File: config.mk
export PLATFORM = asap7
export DESIGN_NAME = layer_sequencer_flat
export DESIGN_NICKNAME = d
export VERILOG_FILES = /design/src/rtl/nn_pkg.sv /design/src/rtl/layer_sequencer_if.sv /design/src/rtl/nn_loop_counter.sv /design/src/rtl/layer_sequencer.sv /design/src/flat_wrapper.sv
export SDC_FILE = /design/constraint.sdc
export NUM_CORES = 1
export LEC_CHECK = 0
export BUFFER_PORTS_ARGS = -buffer_cell BUFx3_ASAP7_75t_R
export CAP_MARGIN = 15
export CORE_ASPECT_RATIO = 0.75
export CORE_MARGIN = 0.5
export CORE_UTILIZATION = 53
export CORNER = WC
export DETAILED_ROUTE_END_ITERATION = 8
export PLACE_DENSITY = 0.79
export SYNTH_ARGS = -nofsm -noshare
export SYNTH_HDL_FRONTEND = slang
export SYNTH_SLANG_ARGS = --single-unit
export TNS_END_PERCENT = 20
File: constraint.sdc
# times in ps, capacitances in fF
create_clock -name clk_i -period 500 [get_ports clk_i]
set_input_delay 50 -clock clk_i [delete_from_list [all_inputs] [get_ports clk_i]]
set_output_delay 50 -clock clk_i [all_outputs]
set_load 0.5 [all_outputs]
File: src/rtl/nn_pkg.sv
// Shared types and constants for the neural-network sequencing and MAC datapath.
// The command struct is the record the MAC block consumes for each multiply-accumulate.
package nn_pkg;

    localparam int NN_ADDR_LEN  = 2;
    localparam int NN_DATA_LEN  = 16;
    localparam int NN_CNT_LEN   = 8;
    localparam int NN_WADDR_LEN = 12;

    // A zero neuron count marks the end of the topology list.
    localparam int TOPO_TERMINATOR = 0;

    typedef enum logic [2:0] {
        IDLE,
        RD_IN,
        WT_IN,
        RD_OUT,
        WT_OUT,
        ISSUE,
        DONE
    } seq_state_t;

    typedef struct packed {
        logic [NN_ADDR_LEN-1:0]  layer;
        logic [NN_CNT_LEN-1:0]   neuron;
        logic [NN_CNT_LEN-1:0]   in_idx;
        logic [NN_WADDR_LEN-1:0] waddr;
        logic                    first;
        logic                    last;
    } cmd_t;

endpackage

File: src/rtl/layer_sequencer_if.sv
// Valid/ready MAC command channel between the layer sequencer (master)
// and the MAC/accumulator datapath (slave).
interface layer_sequencer_if #(
    parameter int ADDR_LEN  = 2,
    parameter int CNT_LEN   = 8,
    parameter int WADDR_LEN = 12
);

    logic                 cmd_valid;
    logic                 cmd_ready;
    logic [ADDR_LEN-1:0]  cmd_layer;
    logic [CNT_LEN-1:0]   cmd_neuron;
    logic [CNT_LEN-1:0]   cmd_input;
    logic [WADDR_LEN-1:0] cmd_waddr;
    logic                 cmd_first;
    logic                 cmd_last;

    modport master (
        output cmd_valid, cmd_layer, cmd_neuron, cmd_input, cmd_waddr, cmd_first, cmd_last,
        input  cmd_ready
    );

    modport slave (
        input  cmd_valid, cmd_layer, cmd_neuron, cmd_input, cmd_waddr, cmd_first, cmd_last,
        output cmd_ready
    );

endinterface

File: src/rtl/nn_loop_counter.sv
// Two-level nested index counter: i (inner, input index) and j (outer, neuron index).
// wrap_o flags the final (j, i) pair so a step there returns both indices to zero.
module nn_loop_counter #(
    parameter int CNT_LEN = 8
) (
    input  logic               clk_i,
    input  logic               reset_i,
    input  logic               clear_i,
    input  logic               step_i,
    input  logic [CNT_LEN-1:0] n_in_i,
    input  logic [CNT_LEN-1:0] n_out_i,
    output logic [CNT_LEN-1:0] i_o,
    output logic [CNT_LEN-1:0] j_o,
    output logic               first_o,
    output logic               last_o,
    output logic               wrap_o
);

    logic [CNT_LEN-1:0] r_i;
    logic [CNT_LEN-1:0] r_j;
    logic [CNT_LEN-1:0] w_i_max;
    logic [CNT_LEN-1:0] w_j_max;

    assign w_i_max = n_in_i - CNT_LEN'(1);
    assign w_j_max = n_out_i - CNT_LEN'(1);

    assign i_o     = r_i;
    assign j_o     = r_j;
    assign first_o = (r_i == '0);
    assign last_o  = (r_i == w_i_max);
    assign wrap_o  = last_o && (r_j == w_j_max);

    // NOTE: clocked state uses non-blocking assignments so every register samples pre-edge values.
    always_ff @(posedge clk_i or posedge reset_i) begin
        if (reset_i) begin
            r_i <= '0;
            r_j <= '0;
        end else if (clear_i) begin
            r_i <= '0;
            r_j <= '0;
        end else if (step_i) begin
            if (last_o) begin
                r_i <= '0;
                r_j <= wrap_o ? '0 : r_j + CNT_LEN'(1);
            end else begin
                r_i <= r_i + CNT_LEN'(1);
            end
        end
    end

endmodule

File: src/rtl/layer_sequencer.sv
// Walks the topology BRAM and issues one MAC command per (output neuron, input)
// for every adjacent layer pair, with a running weight address and first/last flags.
module layer_sequencer
    import nn_pkg::*;
#(
    parameter int ADDR_LEN  = NN_ADDR_LEN,
    parameter int DATA_LEN  = NN_DATA_LEN,
    parameter int CNT_LEN   = NN_CNT_LEN,
    parameter int WADDR_LEN = NN_WADDR_LEN
) (
    input  logic                clk_i,
    input  logic                reset_i,
    input  logic                start_i,
    output logic                busy_o,
    output logic                done_o,
    output logic                err_o,
    output logic                topo_ena_o,
    output logic [ADDR_LEN-1:0] topo_addr_o,
    input  logic [DATA_LEN-1:0] topo_data_i,
    layer_sequencer_if.master   cmd_if
);

    // Source layer index of the final possible pair (destination is the last BRAM word).
    localparam logic [ADDR_LEN-1:0] LAST_SRC_LAYER = ADDR_LEN'((2 ** ADDR_LEN) - 2);

    seq_state_t           r_state;
    seq_state_t           w_next;
    logic [ADDR_LEN-1:0]  r_l;
    logic [CNT_LEN-1:0]   r_n_in;
    logic [CNT_LEN-1:0]   r_n_out;
    logic [WADDR_LEN-1:0] r_waddr;
    logic                 r_err;

    logic                 w_zero;
    logic                 w_oversize;
    logic                 w_last_pair;
    logic                 w_clear;
    logic                 w_step;
    logic [CNT_LEN-1:0]   w_i;
    logic [CNT_LEN-1:0]   w_j;
    logic                 w_first;
    logic                 w_last;
    logic                 w_wrap;

    assign w_zero      = (topo_data_i == DATA_LEN'(TOPO_TERMINATOR));
    assign w_oversize  = |topo_data_i[DATA_LEN-1:CNT_LEN];
    assign w_last_pair = (r_l == LAST_SRC_LAYER);
    assign err_o       = r_err;

    nn_loop_counter #(
        .CNT_LEN (CNT_LEN)
    ) u_loop (
        .clk_i   (clk_i),
        .reset_i (reset_i),
        .clear_i (w_clear),
        .step_i  (w_step),
        .n_in_i  (r_n_in),
        .n_out_i (r_n_out),
        .i_o     (w_i),
        .j_o     (w_j),
        .first_o (w_first),
        .last_o  (w_last),
        .wrap_o  (w_wrap)
    );

    always_ff @(posedge clk_i or posedge reset_i) begin
        if (reset_i) begin
            r_state <= IDLE;
        end else begin
            r_state <= w_next;
        end
    end

    // NOTE: every output of this block gets a default first, so no path can infer a latch.
    always_comb begin
        w_next            = r_state;
        busy_o            = (r_state != IDLE);
        done_o            = 1'b0;
        topo_ena_o        = 1'b0;
        topo_addr_o       = '0;
        w_clear           = 1'b0;
        w_step            = 1'b0;
        cmd_if.cmd_valid  = 1'b0;
        cmd_if.cmd_layer  = '0;
        cmd_if.cmd_neuron = '0;
        cmd_if.cmd_input  = '0;
        cmd_if.cmd_waddr  = '0;
        cmd_if.cmd_first  = 1'b0;
        cmd_if.cmd_last   = 1'b0;

        case (r_state)
            IDLE: begin
                if (start_i) w_next = RD_IN;
            end
            RD_IN: begin
                topo_ena_o = 1'b1;
                w_next     = WT_IN;
            end
            WT_IN: begin
                w_next = (w_zero || w_oversize) ? DONE : RD_OUT;
            end
            RD_OUT: begin
                topo_ena_o  = 1'b1;
                topo_addr_o = r_l + ADDR_LEN'(1);
                w_next      = WT_OUT;
            end
            WT_OUT: begin
                if (w_zero || w_oversize) begin
                    w_next = DONE;
                end else begin
                    w_clear = 1'b1;
                    w_next  = ISSUE;
                end
            end
            ISSUE: begin
                // Fields are gated to zero outside ISSUE so idle outputs read as all-zero.
                cmd_if.cmd_valid  = 1'b1;
                cmd_if.cmd_layer  = r_l + ADDR_LEN'(1);
                cmd_if.cmd_neuron = w_j;
                cmd_if.cmd_input  = w_i;
                cmd_if.cmd_waddr  = r_waddr;
                cmd_if.cmd_first  = w_first;
                cmd_if.cmd_last   = w_last;
                if (cmd_if.cmd_ready) begin
                    w_step = 1'b1;
                    if (w_wrap) w_next = w_last_pair ? DONE : RD_OUT;
                end
            end
            DONE: begin
                done_o = 1'b1;
                w_next = IDLE;
            end
            default: w_next = IDLE;
        endcase
    end

    always_ff @(posedge clk_i or posedge reset_i) begin
        if (reset_i) begin
            r_l     <= '0;
            r_n_in  <= '0;
            r_n_out <= '0;
            r_waddr <= '0;
            r_err   <= 1'b0;
        end else begin
            case (r_state)
                IDLE: begin
                    if (start_i) begin
                        r_err   <= 1'b0;
                        r_waddr <= '0;
                        r_l     <= '0;
                    end
                end
                WT_IN: begin
                    r_n_in <= topo_data_i[CNT_LEN-1:0];
                    if (w_zero || w_oversize) r_err <= 1'b1;
                end
                WT_OUT: begin
                    r_n_out <= topo_data_i[CNT_LEN-1:0];
                    // A zero right after layer 0 means fewer than two layers; later it terminates.
                    if (w_oversize || (w_zero && (r_l == '0))) r_err <= 1'b1;
                end
                ISSUE: begin
                    if (cmd_if.cmd_ready) begin
                        r_waddr <= r_waddr + WADDR_LEN'(1);
                        if (w_wrap && !w_last_pair) begin
                            r_n_in <= r_n_out;
                            r_l    <= r_l + ADDR_LEN'(1);
                        end
                    end
                end
                default: ;
            endcase
        end
    end

endmodule

File: src/flat_wrapper.sv
// flat-port wrapper written by rule: the top's interface ports become plain ports
module layer_sequencer_flat import nn_pkg::*;
#(
    parameter int ADDR_LEN  = NN_ADDR_LEN,
    parameter int DATA_LEN  = NN_DATA_LEN,
    parameter int CNT_LEN   = NN_CNT_LEN,
    parameter int WADDR_LEN = NN_WADDR_LEN
)
  (clk_i, reset_i, start_i, busy_o, done_o, err_o, topo_ena_o, topo_addr_o, topo_data_i, cmd_if_cmd_valid, cmd_if_cmd_layer, cmd_if_cmd_neuron, cmd_if_cmd_input, cmd_if_cmd_waddr, cmd_if_cmd_first, cmd_if_cmd_last, cmd_if_cmd_ready);
  layer_sequencer_if #(.ADDR_LEN(ADDR_LEN), .CNT_LEN(CNT_LEN), .WADDR_LEN(WADDR_LEN)) cmd_if_i ();
  input  logic clk_i;
  input  logic reset_i;
  input  logic start_i;
  output logic busy_o;
  output logic done_o;
  output logic err_o;
  output logic topo_ena_o;
  output logic [ADDR_LEN-1:0] topo_addr_o;
  input  logic [DATA_LEN-1:0] topo_data_i;
  output wire logic [$bits(cmd_if_i.cmd_valid)-1:0] cmd_if_cmd_valid;
  output wire logic [$bits(cmd_if_i.cmd_layer)-1:0] cmd_if_cmd_layer;
  output wire logic [$bits(cmd_if_i.cmd_neuron)-1:0] cmd_if_cmd_neuron;
  output wire logic [$bits(cmd_if_i.cmd_input)-1:0] cmd_if_cmd_input;
  output wire logic [$bits(cmd_if_i.cmd_waddr)-1:0] cmd_if_cmd_waddr;
  output wire logic [$bits(cmd_if_i.cmd_first)-1:0] cmd_if_cmd_first;
  output wire logic [$bits(cmd_if_i.cmd_last)-1:0] cmd_if_cmd_last;
  input wire logic [$bits(cmd_if_i.cmd_ready)-1:0] cmd_if_cmd_ready;
  assign cmd_if_cmd_valid = cmd_if_i.cmd_valid;
  assign cmd_if_cmd_layer = cmd_if_i.cmd_layer;
  assign cmd_if_cmd_neuron = cmd_if_i.cmd_neuron;
  assign cmd_if_cmd_input = cmd_if_i.cmd_input;
  assign cmd_if_cmd_waddr = cmd_if_i.cmd_waddr;
  assign cmd_if_cmd_first = cmd_if_i.cmd_first;
  assign cmd_if_cmd_last = cmd_if_i.cmd_last;
  assign cmd_if_i.cmd_ready = cmd_if_cmd_ready;
  layer_sequencer #(.ADDR_LEN(ADDR_LEN), .DATA_LEN(DATA_LEN), .CNT_LEN(CNT_LEN), .WADDR_LEN(WADDR_LEN)) u_core (.clk_i(clk_i), .reset_i(reset_i), .start_i(start_i), .busy_o(busy_o), .done_o(done_o), .err_o(err_o), .topo_ena_o(topo_ena_o), .topo_addr_o(topo_addr_o), .topo_data_i(topo_data_i), .cmd_if(cmd_if_i));
endmodule
After elaboration in Yosys (flattened, before gate mapping)
Cells that the tools add are included.
{"block": "op_classes", "add_sub_neg": 6, "eq_ne": 15, "mux": 42, "n_reduce_logical": 24}
{"operator": "8-bit 2-to-1 mux", "n": 11}
{"operator": "12-bit 2-to-1 mux", "n": 3}
{"operator": "12-bit one-hot mux with 2 select lines", "n": 1}
{"operator": "3-bit one-hot mux with 6 select lines", "n": 1}
{"operator": "8-bit by 1-bit adder with 8-bit output, second input constant", "n": 2}
{"operator": "8-bit == test", "n": 2}
{"operator": "16-bit zero test", "n": 1}
{"operator": "8-bit one-hot mux with 2 select lines", "n": 1}
{"operator": "8-bit by 1-bit subtractor with 8-bit output, second input constant", "n": 2}
{"operator": "3-bit 2-to-1 mux", "n": 5}
{"operator": "12-bit by 1-bit adder with 12-bit output, second input constant", "n": 1}
{"operator": "1-bit 2-to-1 mux", "n": 12}
{"operator": "2-bit 2-to-1 mux", "n": 6}
{"operator": "3-bit == test, second input constant", "n": 3}
{"operator": "3-bit AND reduction", "n": 3}
{"operator": "8-bit zero test", "n": 1}
{"operator": "4-bit AND reduction", "n": 2}
{"operator": "2-bit nonzero test", "n": 4}
{"operator": "8-bit OR reduction", "n": 1}
{"operator": "3-bit by 2-bit == test with 1-bit output, second input constant", "n": 2}
{"operator": "2-bit by 1-bit inequality test with 1-bit output, second input constant", "n": 3}
{"operator": "2-bit inequality test, second input constant", "n": 3}
{"operator": "3-bit nonzero test", "n": 2}
{"operator": "2-bit one-hot mux with 2 select lines", "n": 1}
{"operator": "11 further kinds", "n": 14}
{"block": "totals", "ff_bits": 50, "word_cells": 95}

Depth between registers and ports, before layout
Gate-level depths: netlist of the first run.
{"block": "depth", "word_depth": 7, "mapped_depth": 11}

Cells and area by module
Synthesis of the first run repeated with hierarchy kept, for this count alone.
{"block": "unflattened", "cells_unflattened": 423, "hier_area_um2": 54.398}
{"module": "layer_sequencer", "n_inst": 1, "cells_per_inst": 264, "area_per_inst_um2": 33.738, "seq_area_each_um2": 12.889}
{"module": "nn_loop_counter", "n_inst": 1, "cells_per_inst": 159, "area_per_inst_um2": 20.660, "seq_area_each_um2": 6.065}

Worst setup path before layout of the first run
OpenSTA, ideal clock, no wires.
{"block": "synth_timing", "kind": "register to register", "from": "register u_core.r_n_out[1]", "to": "register u_core.r_l[0]", "setup_time_ps": 37.8, "arrival_ps": 521.5, "required_time_ps": 462.2, "setup_slack_ps": -59.3, "stages_incl_launch_ff": 10, "period_less_slack_ps": 559.3, "cell_sequence": "DFFASRHQNx1 AND3x1 BUFx6f XNOR2x1 OR5x1 OR4x1 OR2x2 BUFx3 OR5x1 OAI21x1"}
{"block": "synth_between", "elab_chain_cells": 6}
{"item": "from (decl)", "line": "layer_sequencer.sv:30", "source": "logic [CNT_LEN-1:0] r_n_out;"}
{"item": "from (signal assigned)", "line": "layer_sequencer.sv:158", "source": "r_n_out <= topo_data_i[CNT_LEN-1:0];"}
{"item": "8-bit by 1-bit subtractor with 8-bit output", "line": "nn_loop_counter.sv:25", "source": "assign w_j_max = n_out_i - CNT_LEN'(1);"}
{"item": "8-bit == test", "line": "nn_loop_counter.sv:31", "source": "assign wrap_o = last_o && (r_j == w_j_max);"}
{"item": "1-bit logical AND", "line": "nn_loop_counter.sv:31"}
{"item": "1-bit logical AND", "line": "layer_sequencer.sv:165", "source": "if (w_wrap && !w_last_pair) begin"}
{"item": "2-bit by 1-bit inequality test with 1-bit output (no source line)"}
{"item": "4-bit AND reduction (no source line)"}
{"item": "to (signal assigned)", "line": "layer_sequencer.sv:167", "source": "r_l <= r_l + ADDR_LEN'(1);"}
{"item": "to (decl)", "line": "layer_sequencer.sv:28", "source": "logic [ADDR_LEN-1:0] r_l;"}
Every way passes these cells.
A chain may end at the register's enable or synchronous reset.

Worst setup path after layout of the first run
{"block": "layout_timing", "from": "register u_core.r_n_in[2]", "to": "output cmd_if_cmd_last"}
{"block": "layout_between", "elab_chain_cells": 3}
{"item": "from (decl)", "line": "layer_sequencer.sv:29", "source": "logic [CNT_LEN-1:0] r_n_in;"}
{"item": "from (signal assigned)", "line": "layer_sequencer.sv:154", "source": "r_n_in <= topo_data_i[CNT_LEN-1:0];"}
{"item": "from (signal assigned)", "line": "layer_sequencer.sv:166", "source": "r_n_in <= r_n_out;"}
{"item": "8-bit by 1-bit subtractor with 8-bit output", "line": "nn_loop_counter.sv:24", "source": "assign w_i_max = n_in_i - CNT_LEN'(1);"}
{"item": "8-bit == test", "line": "nn_loop_counter.sv:30", "source": "assign last_o = (r_i == w_i_max);"}
{"item": "1-bit 2-to-1 mux", "line": "layer_sequencer.sv:91", "source": "case (r_state)"}
{"item": "to (decl)", "line": "flat_wrapper.sv:26", "source": "output wire logic [$bits(cmd_if_i.cmd_last)-1:0] cmd_if_cmd_last;"}
Every way passes these cells.

==> impl_metrics.ini, run 1 <==
[timing]
setup_viol = 21
fin_crit_ps = 547
fmax_mhz = 1830
finalCritPeriodShare = 1.09
skew_ps = 6.34
hold_viol = 0
drv_slew = 0
setup_ws_ps = -47.4
worst_pin_slew_ps = 189
rsz0062_at_grt = true
fin_tns_setup_ps = -436
max_slew_margin = 0.411
whs_ps = 1.26

[die]
die_area_um2 = 120
die_x_um = 12.5
io_pins = 59
core-area_um2 = 95.8
rows = 31
start_util = 0.549
die_h_um = 9.63

[setup_path]
critical_path.max_fanout = 4
crit_type = flop to output port
path_cells = BUFx3 -> AND3x1 -> XNOR2x2 -> OR3x1 -> AOI211x1 -> BUFx3 -> AND2x2 -> BUFx3
crit_path_end_kind = output port
start_kind = flop
cpMostUsedCell = BUFx3
cp.buffers_inverters = 3
max_stage_delay_ps = 109
slowest_stage = DFFASRHQNx1
required_ps = 450
worstPathArrival_ps = 497
cp_top_family = simple AND/OR/NAND/NOR gates

[run_status]
status = finished with violations
violations = negative setup slack

[layout]
drive_above_1_share = 0.452
diodes = 0
final_nets = 594
stdcell_area_um2 = 67.9
finalNonFillerCells = 635
area_delta_synth_final_pct = 29.1

[place]
placed_cells = 609
port_buffers = 58
gp_congestion = 0.562
hpwlAfterDp_um = 891
placed_cell_area_um2 = 64.8

[grt]
grt_max_degree = 28
grt.total_usage = 0.122
grt_pass1_wl_um = 1830
grt_pass1_vias = 3926
globalRouteOverflowTotal = 0

[clock_tree]
clkLatencyLatePin_ps = 83
cts_root_buffer = BUFx4
path_clk_slew_ps = 41
cts_sinks = 50
cts_buffers = 5
htree_levels = 2
cts_buffer_depth = 2
cts_tree = built

[synth]
postSynthCellCount = 401
yosysWarnings = 1
synth_area_um2 = 52.6
postSynthAreaPerCell_um2 = 0.131
synthArstFlopShare = 1.00
yosysSeqAreaShare = 0.360
synth_flop_cell = DFFASRHQNx1
synth_most_common_cell = DFFASRHQNx1
synth_area_leaders = DFFASRHQNx1, AND2x2, NOR2x1
synth_area_leader_cell = DFFASRHQNx1
yosys_register_bits = 50
synth_cell_types = 32
synth_common_cells = DFFASRHQNx1, AND2x2, NOR2x1, AO21x1, INVx1
synth_top_area_share = 0.360

[pwr]
finalPower_mw = 0.484
vdd_drop_max_uv = 2420
power.leakage_nw = 862
power_density_nw_per_um2 = 7120

[run]
maxCapViolCount = 0

[route]
first_pass_iters = 6
avgViaCountPerCell = 7.00
vias = 4446
drtAntennaViolNets = 0
initialDrtViolationCount = 91
avgRoutedWirePerCell_um = 1.84
drt-total-wl_um = 1170
drc = 0

[min_path]
hold_class = input pin to asynchronous set/reset pin
==> metal layers <==
metal  track usage  wire [µm]
M7               0          0
M6               0          0
M5          0.0219         27
M4          0.0268        137
M3           0.225        542
M2           0.324        462
==> state kept, by name, indices dropped and copies added (netlist names) <==
name	count
u_core.r_n_in	8
u_core.r_n_out	8
u_core.r_waddr	12
u_core.u_loop.i_o	8
u_core.err_o	1
u_core.r_l	2
u_core.u_loop.j_o	8
u_core.r_state	3
==> placed cells by master, fill, tap and decap left out, drive strengths merged, types with 4 or more instances in the layout <==
| cell type | synthesis | final |
|---|---|---|
| BUF | 26 | 148 |
| DFFASRHQN | 50 | 50 |
| TIEHI | 1 | 50 |
| AND2 | 39 | 39 |
| NOR2 | 39 | 39 |
| AO21 | 34 | 34 |
| INV | 32 | 32 |
| AND3 | 24 | 24 |
| OR3 | 20 | 20 |
| NAND2 | 17 | 17 |
| XNOR2 | 16 | 16 |
| AOI21 | 14 | 14 |
| OA211 | 14 | 14 |
| OA21 | 13 | 13 |
| OR4 | 11 | 11 |
| XOR2 | 8 | 8 |
| OR2 | 7 | 8 |
| OAI21 | 7 | 7 |
| AND4 | 7 | 7 |
| OR5 | 5 | 5 |
| AND5 | 4 | 4 |
==> metrics by stage <==
step | setup slack (ps) | util
6_report | -47.4 | 0.709
3_5_place_dp | -42.2 | 0.677
4_1_cts | -41.0 | 0.700
5_1_grt | -59.5 | 0.709
2_1_floorplan | -52.7 | -
3_3_place_gp | -36.2 | 0.677
==> worst paths after layout <==
kind	end	startpoint	cells after the start	slack, ps
worst max-delay path	cmd_if_cmd_last	u_core.r_n_in[2]	8	-47
worst min-delay path	u_core.r_waddr[2]	reset_i	2	1
worst max register to register	u_core.u_loop.j_o[7]	u_core.r_n_in[3]	8	-43
worst min register to register	u_core.err_o	u_core.err_o	2	107
max in group asynchronous	u_core.r_n_in[6]	reset_i	3	348
min in group clk_i	u_core.r_n_out[7]	topo_data_i[7]	3	23
==> area by class of cell <==
class | count | area (µm²)
multi-input cells | 293 | 30.9
fillers | 509 | 27.9
flip-flops and latches | 50 | 19.0
repair buffers | 142 | 12.0
tie cells | 50 | 2.19
well taps | 62 | 1.81
inverters | 32 | 1.47
clock buffers | 6 | 0.685
==> worst reg2reg max path, stage delays in order (launching register included) <==
cell         delay (ps)
DFFASRHQNx1         115
AND5x2               71
XNOR2x2              56
OR3x1                52
AOI211x1             32
BUFx2                36
AND4x2               73
AND4x1               53
AO21x1               28
==> logic make-up after synthesis <==
| group | share of synthesized area |
|---|---|
| buffers and inverters | 0.0662 |
| AO/OA/AOI/OAI | 0.199 |
| XOR/XNOR | 0.0737 |
| flip-flops | 0.360 |
| adder cells (fa/ha/maj) | 0.00249 |
| AND/OR/NAND/NOR | 0.298 |
| other | 0.000831 |
==> report_power, final <==
part           internal, mW  switching, mW  leakage [nW]
registers             0.118         0.0249           114
logic                 0.156          0.137           736
clock network        0.0195         0.0276          11.6
total                 0.293          0.189           862
==> timing repair <==
action                                 CTS  global route
pin swaps                               10            10
endpoints found under the hold margin    8             0
gates cloned                             1             0
setup endpoints to repair               31            31
resized for setup                       15             7
setup buffers                            4             7
hold buffers                             8             0
No activity file was read; power rests on OpenSTA's default activity.
==> inputs of run 2 (changes only) <==
- BUFFER_PORTS_ARGS: -buffer_cell BUFx3_ASAP7_75t_R -> -buffer_cell BUFx2_ASAP7_75t_R
- CORE_UTILIZATION: 53 -> 45
- PLACE_DENSITY: 0.79 -> 0.69
- clock period: 500 -> 475 ps (I/O delays scaled with it)
==> impl_metrics.ini, run 2 (same netlist as run 1, synthesis figures left out) <==
[run_status]
status = finished with violations
violations = negative setup slack

[layout]
final_common_cell = BUFx2
nFillCells = 630
area_delta_synth_final_pct = 29.4
stdcell_area_um2 = 68.1
layout_common_cells = BUFx2, DFFASRHQNx1, TIEHIx1, AND2x2, NOR2x1
final_nets = 606
drive_above_1_share = 0.460
largest_reg_flops = 12
top_register = u_core.r_waddr
final-seq-area_um2 = 19.0
diodes = 0
final_core_util = 0.597
multiInputGateArea_um2 = 30.6

[timing]
finalCritPeriodShare = 1.15
fmax_mhz = 1830
drv_slew = 0
rsz0062_at_grt = true
worst_pin_slew_ps = 151
max_slew_margin = 0.529
skew_ps = 5.74
fin_tns_setup_ps = -1182
setup_ws_ps = -70.4
hold_viol = 0
fin_crit_ps = 545
setup_viol = 36

[die]
start_util = 0.462
die_x_um = 13.5
rows = 34
die_h_um = 10.4
core-area_um2 = 114
die_area_um2 = 140
io_pins = 59

[clock_tree]
htree_levels = 2
clkLatencyLatePin_ps = 86
cts_buffers = 5
cts_tree = built
cts_sinks = 50
cts_root_buffer = BUFx4
path_clk_slew_ps = 43
cts_buffer_depth = 2

[min_path]
hold_class = input pin to asynchronous set/reset pin

[run]
maxCapViolCount = 0

[grt]
grt_pass1_vias = 3958
grt.total_usage = 0.104
gr-usage-m2 = 0.274
globalRouteOverflowTotal = 0
top_usage_layer = M2
grt_pass1_wl_um = 1880
use_m4 = 0.0239
grt_max_degree = 32
grtUsagem3 = 0.193

[place]
hpwlAfterDp_um = 892
port_buffers = 58
placed_cell_area_um2 = 65.1
gp_congestion = 0.553

[pwr]
p_sw_mw = 0.200
power.leakage_nw = 832
p_clk_frac = 0.099
vdd_drop_max_uv = 2350
power_density_nw_per_um2 = 7480
combPwrFrac = 0.603
p_sw_frac = 0.393
p_int_mw = 0.308
seq_power_share = 0.298

[setup_path]
crit_path_end_kind = output port
required_ps = 428
start_kind = flop
critical_path.max_fanout = 4
worstPathArrival_ps = 498
crit_type = flop to output port

[route]
drt-total-wl_um = 1160
avgRoutedWirePerCell_um = 1.76
initialDrtViolationCount = 72
first_pass_iters = 4
vias = 4397
drc = 0
drtAntennaViolNets = 0
avgViaCountPerCell = 6.71
-- run 2: final cells by class --
cell class	count	area share
multi-input combinational	293	0.450
inverter	32	0.0212
tie	50	0.0321
tap	68	0.0291
clock buffer	6	0.00856
clock inverter	2	0.00235
timing repair buffer	154	0.179
sequential	50	0.278
-- run 2: worst paths after layout --
path | start | end | slack [ps] | cells after the start
max | u_core.r_n_in[2] | cmd_if_cmd_last | -70 | 8
min | reset_i | u_core.r_waddr[3] | 12 | 3
max reg2reg | u_core.r_n_out[4] | u_core.r_state[0] | -63 | 7
min reg2reg | u_core.err_o | u_core.err_o | 106 | 2
max in group asynchronous | reset_i | u_core.r_n_out[0] | 313 | 4
min in group clk_i | topo_data_i[3] | u_core.r_n_out[3] | 20 | 3
-- run 2: metal layers --
layer  part of all wire  wire length (µm)
M7                    0                 0
M6                    0                 0
M5                0.022                25
M4                0.092               106
M3                 0.46               532
M2                 0.42               490
-- run 2: per-stage QoR --
stage / instances / hold slack (ps) / power [mW] / setup WS, ps
after CTS: 653 / 12.3 / 0.505 / -68.6
after global placement: 627 / 86.9 / 0.445 / -60.2
after floorplan: 450 / 62.3 / 0.387 / -77.7
final: 655 / 11.8 / 0.509 / -70.4
after detailed placement: 627 / 87.6 / 0.449 / -69.6
after global routing: 655 / 13.6 / 0.529 / -85.9
-- run 2: critical path, stage by stage (launching register included) --
cell         delay (ps)
DFFASRHQNx1         111
BUFx3                40
AND3x1               38
XNOR2x2              54
OR3x1                53
AOI211x1             31
BUFx3                35
AND2x2               28
BUFx3                23
-- run 2: timing repair --
| action | in CTS | in global routing |
|---|---|---|
| hold buffers | 8 | 0 |
| pin swaps | 18 | 8 |
| gates resized for setup | 23 | 4 |
| endpoints found under the setup margin | 40 | 63 |
| setup buffers | 9 | 2 |
| gates cloned | 1 | 0 |
| endpoints found under the hold margin | 26 | 0 |
-- run 2: power groups by stage --
| stage | clock network, mW | logic (mW) | registers [mW] |
|---|---|---|---|
| floorplan | 0 | 0.229 | 0.159 |
| global placement | 0 | 0.292 | 0.153 |
| detailed placement | 0 | 0.295 | 0.154 |
| CTS | 0.0508 | 0.303 | 0.151 |
| global route | 0.0534 | 0.321 | 0.155 |
| finish | 0.0502 | 0.307 | 0.152 |
==> inputs of run 3 (changes only) <==
- ABC_AREA: default -> 1
- GPL_TIMING_DRIVEN: default -> 0
- PLACE_DENSITY: 0.69 -> 0.68
- SYNTH_HIERARCHICAL: default -> 1
- SYNTH_MINIMUM_KEEP_SIZE: default -> 0
==> impl_metrics.ini, run 3 <==
[place]
port_buffers = 58
pre_cts_ws_ps = -208
hpwlAfterDp_um = 1030
gp_congestion = 0.566
placed_cells = 720

[setup_path]
crit_path_end_kind = flop
worstPathArrival_ps = 636
crit_type = flop to flop
required_ps = 540
critical_path.max_fanout = 6
r2r_slack_ps = -95
r2r-end = u_core/r_n_in[6]
start_kind = flop
r2r_cells = 16
rr_startpoint = u_core/r_n_out[1]

[clock_tree]
cts_tree = built
cts_root_buffer = BUFx4
cts_sinks = 50
htree_levels = 2
cts_buffers = 5
path_clk_slew_ps = 49
clkLatencyLatePin_ps = 90
cts_buffer_depth = 2

[run_status]
violations = negative setup slack
status = finished with violations

[synth]
synth_comb_area_leader = simple AND/OR/NAND/NOR gates
synth_cell_types = 30
yosysWarnings = 34
yosys_register_bits = 50
synth_compound_area_frac = 0.194
synth_flop_cell = DFFASRHQNx1
postSynthAreaPerCell_um2 = 0.121
postSynthCellCount = 537
synth_common_cells = NOR2x1, INVx1, NAND2x1
synthArstFlopShare = 1.00
synth_area_um2 = 64.8
synthXorXnorAreaFrac = 0.0601
synth_area_leader_cell = DFFASRHQNx1
synth_most_common_cell = NOR2x1
synth_top_area_share = 0.293
synthSimpleGateAreaFrac = 0.361
synth_area_leaders = DFFASRHQNx1, NOR2x1, OAI21x1
synthAdderAreaFrac = 0
yosysSeqAreaShare = 0.293

[route]
drtAntennaViolNets = 0
vias = 5019
initialDrtViolationCount = 86
m3_length_um = 631
drc = 0
avgViaCountPerCell = 6.51
m2Wirelength_um = 550
first_pass_iters = 4
wl_m4_um = 116
drt-total-wl_um = 1320
avgRoutedWirePerCell_um = 1.72

[layout]
largest_reg_flops = 12
drive_above_1_share = 0.348
area_delta_synth_final_pct = 25.7
finalNonFillerCells = 771
layout_common_cells = BUFx2, NOR2x1, INVx1
top_register = u_core/r_waddr
final_common_cell = BUFx2
diodes = 0
final_nets = 714

[grt]
grt.total_usage = 0.0995
globalRouteOverflowTotal = 0
grt_pass1_wl_um = 2140
grt_max_degree = 21
grt_pass1_vias = 4595

[timing]
setup_viol = 31
worst_pin_slew_ps = 229
drv_slew = 0
finalCritPeriodShare = 1.20
fin_crit_ps = 570
skew_ps = 6.25
max_slew_margin = 0.285
setup_ws_ps = -95.5
rsz0062_at_grt = true
hold_viol = 0
fmax_mhz = 1750

[die]
die_area_um2 = 169
start_util = 0.458
io_pins = 59
die_h_um = 11.4
die_x_um = 14.9
rows = 38
core-area_um2 = 141

[pwr]
power.leakage_nw = 1080
vdd_drop_max_uv = 1900
power_density_nw_per_um2 = 3690

[min_path]
hold_class = input pin to asynchronous set/reset pin

[run]
maxCapViolCount = 0
[run 3: final cells by class]
type                    instances  area [µm²]
fillers                       801        59.9
multi-input cells             377        41.5
flip-flops and latches         50        19.0
repair buffers                104        8.53
inverters                      86        4.20
plain buffers                  20        2.67
well taps                      76        2.22
tie cells                      50        2.19
clock inverters                 3       0.569
clock buffers                   5       0.510
[run 3: critical path, cell delays in order, from the launching register on]
cell	delay [ps]
DFFASRHQNx1	114
INVx3	38
NOR3x2	40
BUFx6f	36
NOR2x1	19
NAND2x1	17
AOI21x1	23
NAND2x1	19
NOR2x1	28
NAND3x2	24
NOR2x2	20
INVx2	14
OAI21x1	25
OAI21x1	40
BUFx3	42
NOR2x1	19
AO21x1	26
[run 3: cells by family (layout without fill, tap and decap cells)]
| kind of cell | Yosys count | count (layout) |
|---|---|---|
| other cells | 2 | 50 |
| flops | 50 | 50 |
| simple gates | 235 | 235 |
| xor+xnor | 24 | 24 |
| compound gates | 118 | 118 |
| buf+inv | 108 | 218 |
[run 3: metal layers]
layer	track usage	part of all wire	vias to the layer above
M1	-	-	1949
M3	0.193	0.48	263
M4	0.0189	0.088	40
M7	0	0	-
M6	0	0	0
M2	0.252	0.42	2767
M5	0.0211	0.019	0
[run 3: power breakdown]
group / internal [mW] / total, mW / switching, mW
clock: 0.0192 / 0.0571 / 0.0379
combinational: 0.0783 / 0.142 / 0.0631
sequential: 0.0855 / 0.101 / 0.0153
total: 0.183 / 0.300 / 0.116
[run 3: worst max-delay path by stage]
| stage | slack (ps) | cells after the start | to | startpoint |
|---|---|---|---|---|
| 5_1_grt | -115 | 14 | u_core/r_n_in[0] | u_core/r_n_in[2] |
| 3_3_place_gp | -200 | 14 | u_core/u_loop/i_o[7] | u_core/r_state[1] |
| 2_1_floorplan | -165 | 14 | u_core/u_loop/i_o[7] | u_core/r_state[1] |
| 6_report | -95 | 16 | u_core/r_n_in[6] | u_core/r_n_out[1] |
| 4_1_cts | -97 | 11 | cmd_if_cmd_last | u_core/r_n_in[2] |
| 3_5_place_dp | -208 | 14 | u_core/u_loop/i_o[7] | u_core/r_state[1] |
[run 3: metrics by stage]
step / util / setup TNS, ps / area [µm²] / hold WS [ps] / total power [mW]
floorplan: - / -2116 / 67.8 / 70.2 / 0.212
global placement: 0.525 / -3073 / 74.2 / 84.7 / 0.237
detailed placement: 0.527 / -3190 / 74.5 / 85.5 / 0.239
CTS: 0.562 / -3372 / 79.4 / 1.46 / 0.298
global route: 0.576 / -2763 / 81.4 / 1.39 / 0.313
finish: 0.576 / -2107 / 81.4 / 1.79 / 0.300
[run 3: timing repair]
item | CTS | global route
hold buffers | 1 | 0
hold endpoints to repair | 14 | 0
setup buffers | 34 | 9
endpoints found under the setup margin | 63 | 63
gates resized for setup | 40 | 40
pin swaps | 24 | 16
cloned | 1 | 1
